[config.mk]
export PLATFORM = asap7
export DESIGN_NAME = cb_read_sched_flat
export DESIGN_NICKNAME = d
export VERILOG_FILES = /design/src/rtl/cb_read_sched_if.sv /design/src/rtl/cb_read_sched.sv /design/src/flat_wrapper.sv
export SDC_FILE = /design/constraint.sdc
export NUM_CORES = 1
export LEC_CHECK = 0
export ABC_AREA = 0
export BUFFER_PORTS_ARGS = -buffer_cell BUFx2_ASAP7_75t_R
export CAP_MARGIN = 20
export CELL_PAD_IN_SITES_DETAIL_PLACEMENT = 0
export CELL_PAD_IN_SITES_GLOBAL_PLACEMENT = 1
export CORE_MARGIN = 1
export CORE_UTILIZATION = 49
export CORNER = BC
export CTS_CLUSTER_DIAMETER = 50
export DETAILED_ROUTE_END_ITERATION = 10
export PLACE_DENSITY = 0.84
export SKIP_CTS_REPAIR_TIMING = 1
export SLEW_MARGIN = 30
export SYNTH_ARGS = -nofsm -noshare
export SYNTH_HDL_FRONTEND = slang
export SYNTH_SLANG_ARGS = --single-unit
[constraint.sdc]
# times in ps, capacitances in fF
create_clock -name clk -period 510 [get_ports clk]
set_clock_uncertainty 15 [all_clocks]
set_input_delay 0 -clock clk [delete_from_list [all_inputs] [get_ports clk]]
set_output_delay 0 -clock clk [all_outputs]
set_load 10 [all_outputs]
[src/rtl/cb_read_sched_if.sv]
// Command/CB port-A bundle for cb_read_sched: command handshake in, read strobes and mapper controls out.
interface cb_read_sched_if #(
  parameter int CB_AW           = 10,
  parameter int SEQ_CNT_DW      = 10,
  parameter int CB_DOUTA_SEL_DW = 5
);
  logic                       cmd_valid;
  logic                       cmd_ready;
  logic [2:0]                 cmd_target;
  logic [1:0]                 cmd_dir;
  logic [CB_AW-1:0]           cmd_base;
  logic [SEQ_CNT_DW-1:0]      cmd_len;
  logic                       cmd_l_k_0;
  logic                       CB_ena;
  logic [CB_AW-1:0]           CB_addra;
  logic [SEQ_CNT_DW-1:0]      seq_cnt_out;
  logic [CB_DOUTA_SEL_DW-1:0] CB_douta_sel;
  logic                       l_k_0;
  logic                       busy;
  logic                       done;
  logic                       err;

  modport slave (
    input  cmd_valid, cmd_target, cmd_dir, cmd_base, cmd_len, cmd_l_k_0,
    output cmd_ready, CB_ena, CB_addra, seq_cnt_out, CB_douta_sel, l_k_0, busy, done, err
  );

  modport master (
    output cmd_valid, cmd_target, cmd_dir, cmd_base, cmd_len, cmd_l_k_0,
    input  cmd_ready, CB_ena, CB_addra, seq_cnt_out, CB_douta_sel, l_k_0, busy, done, err
  );
endinterface

[src/rtl/cb_read_sched.sv]
// CB port-A read sequencer: issues len consecutive row reads from base, then waits RD_LAT
// cycles so the delayed mapper select covers the last returned row before signalling done.
module cb_read_sched #(
  parameter int L               = 4,
  parameter int CB_AW           = 10,
  parameter int SEQ_CNT_DW      = 10,
  parameter int CB_DOUTA_SEL_DW = 5,
  parameter int RD_LAT          = 2
) (
  input  logic            clk,
  input  logic            sys_rst_n,
  cb_read_sched_if.slave  bus
);

  if (RD_LAT < 1 || RD_LAT > 7 || L < 1 || CB_DOUTA_SEL_DW != 5) begin : g_param_chk
    $error("cb_read_sched: unsupported parameter set");
  end

  typedef enum logic [1:0] {S_IDLE, S_ISSUE, S_DRAIN, S_DONE} state_t;

  state_t                    state_q, state_d;
  logic [2:0]                tgt_q, tgt_d;
  logic [1:0]                dir_q, dir_d;
  logic [CB_AW-1:0]          base_q, base_d;
  logic [SEQ_CNT_DW-1:0]     len_q, len_d;
  logic [SEQ_CNT_DW-1:0]     seq_q, seq_d;
  logic [2:0]                drn_q, drn_d;
  logic                      ill_q, ill_d;

  logic                      ready_q, ready_d;
  logic                      ena_q, ena_d;
  logic [CB_AW-1:0]          addra_q, addra_d;
  logic [SEQ_CNT_DW-1:0]     seqo_q, seqo_d;
  logic                      lk_q, lk_d;
  logic                      busy_q, busy_d;
  logic                      done_q, done_d;
  logic                      err_q, err_d;

  logic [RD_LAT-1:0]                       vld_pipe_q, vld_pipe_d;
  logic [RD_LAT-1:0][CB_DOUTA_SEL_DW-1:0]  sel_pipe_q, sel_pipe_d;

  logic accept, illegal, tgt_ok;

  always_comb begin
    state_d = state_q;
    tgt_d   = tgt_q;
    dir_d   = dir_q;
    base_d  = base_q;
    len_d   = len_q;
    seq_d   = seq_q;
    drn_d   = drn_q;
    ill_d   = ill_q;
    ready_d = 1'b0;
    ena_d   = 1'b0;
    addra_d = '0;
    seqo_d  = '0;
    lk_d    = lk_q;
    done_d  = 1'b0;
    err_d   = 1'b0;

    accept  = bus.cmd_valid && ready_q;
    tgt_ok  = bus.cmd_target inside {3'd1, 3'd2, 3'd3, 3'd4};
    // CBa_TBa only has a NEW mapping; every other target needs a nonzero direction
    illegal = !tgt_ok || (bus.cmd_dir == 2'b00) ||
              ((bus.cmd_target == 3'd4) && (bus.cmd_dir != 2'b11));

    unique case (state_q)
      S_IDLE: begin
        ready_d = !accept;
        if (accept) begin
          tgt_d   = bus.cmd_target;
          dir_d   = bus.cmd_dir;
          base_d  = bus.cmd_base;
          len_d   = bus.cmd_len;
          lk_d    = bus.cmd_l_k_0;
          seq_d   = '0;
          ill_d   = illegal;
          state_d = (illegal || bus.cmd_len == '0) ? S_DONE : S_ISSUE;
        end
      end
      S_ISSUE: begin
        ena_d   = 1'b1;
        addra_d = base_q + CB_AW'(seq_q);
        seqo_d  = seq_q;
        seq_d   = seq_q + SEQ_CNT_DW'(1);
        if (seq_q == len_q - SEQ_CNT_DW'(1)) begin
          state_d = S_DRAIN;
          drn_d   = '0;
        end
      end
      S_DRAIN: begin
        if (drn_q == 3'(RD_LAT - 1)) state_d = S_DONE;
        else                         drn_d   = drn_q + 3'd1;
      end
      S_DONE: begin
        done_d  = 1'b1;
        err_d   = ill_q;
        state_d = S_IDLE;
      end
      default: state_d = S_IDLE;
    endcase

    busy_d = (state_q != S_IDLE) || accept;

    // select follows each issued row by RD_LAT cycles, matching CB_douta arrival
    vld_pipe_d[0] = ena_q;
    sel_pipe_d[0] = {tgt_q, dir_q};
    for (int i = 1; i < RD_LAT; i++) begin
      vld_pipe_d[i] = vld_pipe_q[i-1];
      sel_pipe_d[i] = sel_pipe_q[i-1];
    end
  end

  always_ff @(posedge clk) begin
    if (!sys_rst_n) begin
      state_q    <= S_IDLE;
      tgt_q      <= '0;
      dir_q      <= '0;
      base_q     <= '0;
      len_q      <= '0;
      seq_q      <= '0;
      drn_q      <= '0;
      ill_q      <= 1'b0;
      ready_q    <= 1'b0;
      ena_q      <= 1'b0;
      addra_q    <= '0;
      seqo_q     <= '0;
      lk_q       <= 1'b0;
      busy_q     <= 1'b0;
      done_q     <= 1'b0;
      err_q      <= 1'b0;
      vld_pipe_q <= '0;
      sel_pipe_q <= '0;
    end else begin
      state_q    <= state_d;
      tgt_q      <= tgt_d;
      dir_q      <= dir_d;
      base_q     <= base_d;
      len_q      <= len_d;
      seq_q      <= seq_d;
      drn_q      <= drn_d;
      ill_q      <= ill_d;
      ready_q    <= ready_d;
      ena_q      <= ena_d;
      addra_q    <= addra_d;
      seqo_q     <= seqo_d;
      lk_q       <= lk_d;
      busy_q     <= busy_d;
      done_q     <= done_d;
      err_q      <= err_d;
      vld_pipe_q <= vld_pipe_d;
      sel_pipe_q <= sel_pipe_d;
    end
  end

  assign bus.cmd_ready    = ready_q;
  assign bus.CB_ena       = ena_q;
  assign bus.CB_addra     = addra_q;
  assign bus.seq_cnt_out  = seqo_q;
  assign bus.CB_douta_sel = vld_pipe_q[RD_LAT-1] ? sel_pipe_q[RD_LAT-1] : '0;
  assign bus.l_k_0        = lk_q;
  assign bus.busy         = busy_q;
  assign bus.done         = done_q;
  assign bus.err          = err_q;

endmodule

[src/flat_wrapper.sv]
// flat-port wrapper written by rule: the top's interface ports become plain ports
module cb_read_sched_flat 
#(
  parameter int L               = 4,
  parameter int CB_AW           = 10,
  parameter int SEQ_CNT_DW      = 10,
  parameter int CB_DOUTA_SEL_DW = 5,
  parameter int RD_LAT          = 2
)
  (clk, sys_rst_n, bus_cmd_valid, bus_cmd_target, bus_cmd_dir, bus_cmd_base, bus_cmd_len, bus_cmd_l_k_0, bus_cmd_ready, bus_CB_ena, bus_CB_addra, bus_seq_cnt_out, bus_CB_douta_sel, bus_l_k_0, bus_busy, bus_done, bus_err);
  cb_read_sched_if #(.CB_AW(CB_AW), .SEQ_CNT_DW(SEQ_CNT_DW), .CB_DOUTA_SEL_DW(CB_DOUTA_SEL_DW)) bus_i ();
  input  logic clk;
  input  logic sys_rst_n;
  input wire logic [$bits(bus_i.cmd_valid)-1:0] bus_cmd_valid;
  input wire logic [$bits(bus_i.cmd_target)-1:0] bus_cmd_target;
  input wire logic [$bits(bus_i.cmd_dir)-1:0] bus_cmd_dir;
  input wire logic [$bits(bus_i.cmd_base)-1:0] bus_cmd_base;
  input wire logic [$bits(bus_i.cmd_len)-1:0] bus_cmd_len;
  input wire logic [$bits(bus_i.cmd_l_k_0)-1:0] bus_cmd_l_k_0;
  output wire logic [$bits(bus_i.cmd_ready)-1:0] bus_cmd_ready;
  output wire logic [$bits(bus_i.CB_ena)-1:0] bus_CB_ena;
  output wire logic [$bits(bus_i.CB_addra)-1:0] bus_CB_addra;
  output wire logic [$bits(bus_i.seq_cnt_out)-1:0] bus_seq_cnt_out;
  output wire logic [$bits(bus_i.CB_douta_sel)-1:0] bus_CB_douta_sel;
  output wire logic [$bits(bus_i.l_k_0)-1:0] bus_l_k_0;
  output wire logic [$bits(bus_i.busy)-1:0] bus_busy;
  output wire logic [$bits(bus_i.done)-1:0] bus_done;
  output wire logic [$bits(bus_i.err)-1:0] bus_err;
  assign bus_i.cmd_valid = bus_cmd_valid;
  assign bus_i.cmd_target = bus_cmd_target;
  assign bus_i.cmd_dir = bus_cmd_dir;
  assign bus_i.cmd_base = bus_cmd_base;
  assign bus_i.cmd_len = bus_cmd_len;
  assign bus_i.cmd_l_k_0 = bus_cmd_l_k_0;
  assign bus_cmd_ready = bus_i.cmd_ready;
  assign bus_CB_ena = bus_i.CB_ena;
  assign bus_CB_addra = bus_i.CB_addra;
  assign bus_seq_cnt_out = bus_i.seq_cnt_out;
  assign bus_CB_douta_sel = bus_i.CB_douta_sel;
  assign bus_l_k_0 = bus_i.l_k_0;
  assign bus_busy = bus_i.busy;
  assign bus_done = bus_i.done;
  assign bus_err = bus_i.err;
  cb_read_sched #(.L(L), .CB_AW(CB_AW), .SEQ_CNT_DW(SEQ_CNT_DW), .CB_DOUTA_SEL_DW(CB_DOUTA_SEL_DW), .RD_LAT(RD_LAT)) u_core (.clk(clk), .sys_rst_n(sys_rst_n), .bus(bus_i));
endmodule
==> results of run 1 <==
metrics by stage:
stage | hold slack (ps) | area (um2) | setup WS, ps | util | power (uW)
global route | -10.1 | 68.9 | 202 | 0.638 | 815
floorplan | -11.4 | 54.6 | 250 | - | 580
finish | -7.74 | 68.9 | 212 | 0.638 | 791
CTS | -47.0 | 61.0 | 225 | 0.565 | 758
detailed placement | 7.59 | 59.3 | 209 | 0.549 | 605
global placement | 7.43 | 59.3 | 214 | 0.549 | 601
flip-flops by register name (all words and copies together) (netlist names), 5 cells and up:
name	cells
u_core.bus.CB_addra	10
u_core.bus.seq_cnt_out	10
u_core.seq_q	10
u_core.sel_pipe_d	5
u_core.base_q	10
u_core.len_q	10
u_core.sel_pipe_q	5
metal layers:
metal | vias up | track usage | share of wire
M7 | - | 0 | 0
M6 | 0 | 0 | 0
M5 | 0 | 0.0316 | 0.042
M4 | 46 | 0.0266 | 0.064
M3 | 150 | 0.129 | 0.49
M2 | 2013 | 0.164 | 0.41
M1 | 1652 | - | -
power breakdown:
group          internal [uW]  switching, uW  leakage (uW)  total [uW]
clock                   81.7           78.7       0.00144         160
sequential               290           42.6        0.0130         332
combinational            157            140        0.0287         298
synthesized netlist by cell type, drive strengths merged, types with 3 or more instances:
library cell | n | area [um2]
AND3 | 13 | 1.14
AO21 | 19 | 1.66
NAND3 | 4 | 0.642
AND4 | 3 | 0.306
OR4 | 8 | 0.816
XNOR2 | 14 | 2.26
AOI21 | 8 | 0.933
DFFHQN | 79 | 23.0
XOR2 | 9 | 1.44
NAND2 | 36 | 3.15
BUF | 24 | 1.98
OR3 | 14 | 1.24
OAI21 | 4 | 0.467
OA211 | 35 | 4.08
NOR2 | 37 | 3.30
INV | 48 | 2.10
OA21 | 17 | 1.74
MAJ | 4 | 0.525
OR2 | 7 | 0.612
AND2 | 15 | 1.31
final timing paths:
check,slack [ps],cells past startpoint,start,endpoint
worst min-delay path,-8,5,bus_cmd_base[0],u_core.base_q[0]
worst max register to register,212,6,u_core.state_q[1],u_core.len_q[9]
worst max-delay path,212,6,u_core.state_q[1],u_core.len_q[9]
worst min register to register,19,1,u_core.sel_pipe_d[5],u_core.sel_pipe_q[5]
cell type report:
class | instances | area share
well taps | 76 | 0.0322
clock buffers | 13 | 0.0243
inverters | 48 | 0.0305
repair buffers | 168 | 0.178
clock inverters | 1 | 0.00106
multi-input cells | 257 | 0.400
flip-flops and latches | 79 | 0.334
critical path, cell delays in order, from the launching register on:
cell	delay [ps]
DFFHQNx1	71
NAND2x1	13
OR3x1	73
BUFx3	57
NAND2x1	16
OA211x2	21
BUFx2	13
logic make-up (layout without fill, tap and decap cells):
kind of cell | after synthesis | count (layout) | synth area share
and+or+nand+nor | 139 | 139 | 0.236
AOI/OAI and AO/OA | 89 | 89 | 0.182
DFF | 79 | 79 | 0.422
buffers and inverters | 72 | 230 | 0.0747
xor gates and xnor gates | 23 | 23 | 0.0678
adders and majority gates | 6 | 6 | 0.0171
==> results_dict.tcl, run 1 <==
set metrics [dict create \
    final_cell_mix "BUFx2 (176), DFFHQNx1 (79), INVx1 (48)" \
    start_util 0.506 \
    gr-total-overflow 0 \
    layout-drive-gt1-share 0.511 \
    setup_tns_ps 0 \
    post_drt_wl_per_cell_um 1.56 \
    cts_sinks 79 \
    synthCells 408 \
    fp.dieH_um 12.6 \
    wl_m4_um 64 \
    place_inst 520 \
    worstPathRequired_ps 535 \
    p_leak_uw 0.0431 \
    peakVddDrop_v 0.00466 \
    seq_area_um2 23.0 \
    slew_headroom 0.539 \
    ios 60 \
    htreeDepth 3 \
    routed_wl_mm 1.00 \
    status "finished with violations" \
    synth_cell_types 34 \
    yosys_warnings 1 \
    wl_m3_um 489 \
    syn_area_um2 54.6 \
    multi_input_area_um2 27.5 \
    drc_errors 0 \
    clk_latency_ps 48 \
    antenna_cells 0 \
    cp_max_fo 33 \
    fin_crit_ps 298 \
    ctsRootBufferMaster "BUFx2" \
    drtIter0Drc 63 \
    num-fill-cells 543 \
    cts_buffer_depth 2 \
    max_freq_mhz 3350 \
    hold_path.class "primary input to flip-flop" \
    setup_viol 0 \
    vias 3861 \
    final_common_cell "BUFx2" \
    grt_pass1_wl_mm 1.48 \
    worst-setup-path-type "flip-flop to flip-flop" \
    violations "negative hold slack" \
    post-dp-hpwl_um 654 \
    grt_pass1_vias 3256 \
    viasPerCell 6.01 \
    tightest_slew_ps 148 \
    fp.dieW_um 12.6 \
    antenna_left 0 \
    cts_tree "done" \
    synth_flop_cell "DFFHQNx1" \
    syn_nets 439 \
    power_density_nw_per_um2 11500 \
    async_flop_share 0 \
    finalCritPeriodShare 0.585 \
    port_buffers 59 \
    crit_arrival_ps 323 \
    areaGrowthSynthToFinish_pct 26.1 \
    cts_buffers 9 \
    finalHoldWorstSlack_ps -7.74 \
    finalWeightedCongestion 0.535 \
    drt-m2-wl_um 408 \
    dieArea_um2 158 \
    row_count 38 \
    hold_viol_final 5 \
    crit_path_start_kind "flip-flop" \
    synth_seq_cells 79 \
    end_kind "flip-flop" \
    core-area_um2 108 \
    dr.pass1.iters 4 \
    synth_area_per_cell_um2 0.134 \
    rsz0062_at_grt "false" \
    global_route.usage.total 0.0711 \
    finalNonFillerCells 642 \
    final_max_slew_viol_count 0 \
    grt_max_degree 44 \
    seq_area_frac_synth 0.422 \
    fin_nets 594 \
    clk_pin_slew_ps 27 \
    max_cap_violations 0 \
]
Power figures use the tool's default switching activity.
==> inputs of run 2 (changes only) <==
- CORE_UTILIZATION: 49 -> 46
- PLACE_DENSITY: 0.84 -> 0.8
- clock period: 510 -> 300 ps (I/O delays scaled with it)
==> run 2 against run 1 <==
Compared with the run above: the run still ends with negative hold slack unresolved; sequential power rose by 69%; via count rose by 1.4%; final area rose by 1.5%; cell count rose by 2.2%; first-iteration DRC count rose by 110%; die area rose by 5.5%.
==> results_dict.tcl, run 2 (synthesis gave the netlist of run 1 again) <==
set metrics [dict create \
    ios 60 \
    global_route.usage.total 0.0667 \
    holdPathStages 4 \
    post_drt_wl_per_cell_um 1.50 \
    htreeDepth 3 \
    wl_m3_um 498 \
    fin_crit_ps 270 \
    post-dp-hpwl_um 642 \
    finalCritPeriodShare 0.900 \
    cts_buffers 9 \
    layout-drive-gt1-share 0.519 \
    dr.pass1.iters 3 \
    drtIter0Drc 131 \
    areaGrowthSynthToFinish_pct 28.0 \
    finalNonFillerCells 656 \
    port_buffers 59 \
    end_kind "flip-flop" \
    final_common_cell "BUFx2" \
    routed_wl_um 981 \
    final_area_um2 70.0 \
    final_max_slew_viol_count 0 \
    fin_nets 602 \
    power.total_uw 1380 \
    peakVddDrop_v 0.00915 \
    placed_area_um2 59.9 \
    crit_arrival_ps 295 \
    antenna_cells 0 \
    violations "negative hold slack" \
    grt_max_degree 43 \
    clk_pin_slew_ps 19 \
    final_cell_mix "BUFx2 (169), DFFHQNx1 (79), INVx1 (48)" \
    slew_headroom 0.758 \
    tightest_slew_ps 77.6 \
    core-area_um2 117 \
    slowest_stage "DFFHQNx1" \
    dieArea_um2 166 \
    p_leak_uw 0.0441 \
    drc_errors 0 \
    worstPathRequired_ps 325 \
    cts_sinks 79 \
    fp.dieH_um 12.9 \
    worst-setup-path-type "flip-flop to flip-flop" \
    row_count 40 \
    setup_viol 0 \
    antenna_left 0 \
    place_inst 530 \
    cts_tree "done" \
    cp_max_fo 5 \
    hold_path.class "primary input to flip-flop" \
    grt_pass1_vias 3266 \
    wl_m4_um 66 \
    start_util 0.466 \
    critical-path-max-stage-delay_ps 51 \
    setup_tns_ps 0 \
    drt-m2-wl_um 370 \
    rr_worst_depth 10 \
    power_density_nw_per_um2 19700 \
    hold_viol_final 2 \
    crit_path_start_kind "flip-flop" \
    fp.dieW_um 12.9 \
    finalWeightedCongestion 0.532 \
    crit_chain "INVx1, FAx1, INVx1, FAx1, OA21x2, OR3x1, OA211x2, AO211x2, AND3x1, OA21x2" \
    vias 3916 \
    rrSetupSlack_ps 30 \
    ctsRootBufferMaster "BUFx4" \
    clk_latency_ps 48 \
    gr-total-overflow 0 \
    status "finished with violations" \
    finalHoldWorstSlack_ps -0.587 \
    grt_pass1_wl_mm 1.43 \
    max_freq_mhz 3710 \
    max_cap_violations 0 \
    cts_buffer_depth 2 \
    viasPerCell 5.97 \
    rsz0062_at_grt "false" \
]
==> run 2: cell types whose count changed in the layout (fill, tap and decap cells not counted), sizes merged <==
| cell | previous run | this run |
|---|---|---|
| BUF | 181 | 187 |
| INV | 49 | 53 |
==> run 2: worst max-delay path: cells and delay by family (launching register included) <==
family	cells	cell delay, ps
compound gates	4	82
flops	1	51
fa+ha+maj	2	49
buf+inv	2	33
simple gates	2	31
==> run 2: worst paths after layout <==
path | start | endpoint
setup / recovery | u_core.seq_q[1] | u_core.bus.CB_addra[9]
hold / removal | sys_rst_n | u_core.seq_q[5]
setup reg to reg | u_core.seq_q[1] | u_core.bus.CB_addra[9]
hold reg to reg | u_core.sel_pipe_d[9] | u_core.sel_pipe_q[9]
==> run 2: cell type report <==
class / count / area, um2
clock buffer: 11 / 1.59
clock inverter: 5 / 0.437
fill: 595 / 47.3
inverter: 48 / 2.10
multi-input combinational: 257 / 27.5
sequential: 79 / 23.0
tap: 80 / 2.33
timing repair buffer: 176 / 12.9
==> run 2: power breakdown <==
group	total [uW]	switching [uW]	internal [uW]
Sequential	561	67.6	493
Clock	302	152	149
Combinational	518	247	271
==> run 2: metal layers <==
layer	part of all wire	GRT usage	vias to the layer above
M3	0.51	0.131	150
M4	0.067	0.0221	48
M1	-	-	1672
M6	0	0	0
M7	0	0	-
M5	0.047	0.0296	2
M2	0.38	0.146	2044
==> run 2: stage by stage <==
stage	worst slack [ps]	util
floorplan	39.5	-
global placement	31.2	0.511
detailed placement	28.1	0.511
CTS	30.8	0.528
global route	21.5	0.597
finish	30.1	0.597
==> inputs of run 3 (changes only) <==
- CAP_MARGIN: 20 -> default
- CORE_UTILIZATION: 46 -> 49
- PLACE_DENSITY: 0.8 -> 0.84
- clock period: 300 -> 320 ps (I/O delays scaled with it)
==> run 3 against run 2 <==
Compared with the run above: the run still ends with negative hold slack unresolved; clock power fell by 30%; non-clock buffer count is 1 lower; critical endpoint unchanged; register-to-register slack better by 14 ps; critical path depth unchanged; final area decreased by 1.2%; sequential share of layout area rose by 0.39 points; global-route usage is 0.61 points higher; combinational power fell by 5.6%; clock-buffer cell count is 3 higher; via count is 0.87% higher; fmax shrank 2.0%.
==> results_dict.tcl, run 3 (synthesis gave the netlist of run 1 again) <==
set metrics [dict create \
    routed_wl_mm 1.01 \
    antenna_cells 0 \
    post_drt_wl_per_cell_um 1.55 \
    fin_nets 601 \
    dieArea_um2 158 \
    ctsRootBufferMaster "BUFx2" \
    row_count 38 \
    rsz0062_at_grt "false" \
    violations "negative hold slack" \
    gr-total-overflow 0 \
    fp.dieH_um 12.6 \
    finalHoldWorstSlack_ps -8.50 \
    holdPathStages 5 \
    setup_tns_ps 0 \
    final_max_slew_viol_count 0 \
    drc_errors 0 \
    finalCritPeriodShare 0.861 \
    hp-start "bus_cmd_base[2]" \
    areaGrowthSynthToFinish_pct 26.5 \
    ios 60 \
    global_route.usage.total 0.0728 \
    crit_family "compound AO/OA/AOI/OAI gates" \
    finalNonFillerCells 651 \
    hold_path.class "primary input to flip-flop" \
    tightest_slew_ps 107 \
    cp_max_fo 5 \
    critical-path-max-stage-delay_ps 53 \
    htreeDepth 3 \
    status "finished with violations" \
    crit_arrival_ps 301 \
    p_leak_uw 0.0433 \
    power_density_nw_per_um2 17700 \
    viasPerCell 6.07 \
    final_common_cell "BUFx2" \
    drtIter0Drc 69 \
    peakVddDrop_v 0.00735 \
    cp_num_buf_inv 2 \
    place_inst 525 \
    fin_crit_ps 275 \
    worstPathRequired_ps 346 \
    core-area_um2 108 \
    max_cap_violations 0 \
    clk_latency_ps 49 \
    fp.dieW_um 12.6 \
    max_freq_mhz 3630 \
    crit_path_start_kind "flip-flop" \
    crit_chain "INVx1, FAx1, INVx1, FAx1, OA21x2, OR3x1, OA211x2, AO211x2, AND3x1, OA21x2" \
    rrSetupSlack_ps 45 \
    vias 3950 \
    critPathLaunch "u_core.seq_q[1]" \
    dr.pass1.iters 3 \
    hold_viol_final 13 \
    setup_viol 0 \
    slew_headroom 0.666 \
    cts_tree "done" \
    post-dp-hpwl_um 648 \
    clk_pin_slew_ps 26 \
    start_util 0.506 \
    r2r_start "u_core.seq_q[1]" \
    worst-setup-path-type "flip-flop to flip-flop" \
    holdPathEnd "u_core.base_q[2]" \
    reg2reg_to "u_core.bus.CB_addra[9]" \
    layout-drive-gt1-share 0.518 \
    grt_max_degree 44 \
    rr_worst_depth 10 \
    antenna_left 0 \
    end_kind "flip-flop" \
    grt_pass1_vias 3274 \
    slowest_stage "DFFHQNx1" \
    finalWeightedCongestion 0.547 \
    cts_buffers 9 \
    final_cell_mix "BUFx2 (180), DFFHQNx1 (79), INVx1 (48)" \
    port_buffers 59 \
    cts_buffer_depth 2 \
    num-fill-cells 563 \
    cts_sinks 79 \
    grt_pass1_wl_mm 1.50 \
]
run 3: final cells by class:
class,count,area [um2],area share
clock buffer,14,1.27,0.0183
clock inverter,2,0.146,0.00211
inverter,48,2.10,0.0304
multi-input combinational,257,27.5,0.398
sequential,79,23.0,0.333
tap,76,2.22,0.0321
timing repair buffer,175,12.8,0.186
run 3: layer usage:
metal  global-route usage  routed length [um]  up-vias
M1                      -                   -     1668
M2                  0.169                 410     2063
M3                  0.128                 494      174
M4                 0.0323                  69       45
M5                 0.0305                  36        0
M6                      0                   0        0
M7                      0                   0        -
run 3: how the worst max path moves through the flow:
stage / endpoint / slack, ps / cells after the start
after global placement: u_core.bus.CB_addra[9] / 50 / 10
after global routing: u_core.bus.CB_addra[9] / 36 / 10
final: u_core.bus.CB_addra[9] / 45 / 10
after floorplan: u_core.bus.CB_addra[9] / 60 / 10
after CTS: u_core.bus.CB_addra[9] / 46 / 10
after detailed placement: u_core.bus.CB_addra[9] / 45 / 10
run 3: stage by stage:
stage / cell area [um2] / worst slack (ps) / power, uW / util
6_report: 69.1 / 44.6 / 1220 / 0.640
2_1_floorplan: 54.6 / 59.5 / 924 / -
3_3_place_gp: 59.7 / 50.2 / 966 / 0.553
3_5_place_dp: 59.7 / 45.4 / 969 / 0.553
5_1_grt: 69.1 / 35.8 / 1260 / 0.640
4_1_cts: 61.1 / 45.6 / 1170 / 0.566
run 3: where the power goes:
part | internal, uW | switching [uW] | leakage [uW]
Combinational | 255 | 234 | 0.0294
Clock | 84.7 | 126 | 0.000979
Sequential | 462 | 62.9 | 0.0130
run 3: tightest hold or removal path: cells and delay by family:
family,cells,cell delay (ps)
buffers and inverters,4,48
AO/OA/AOI/OAI,1,21
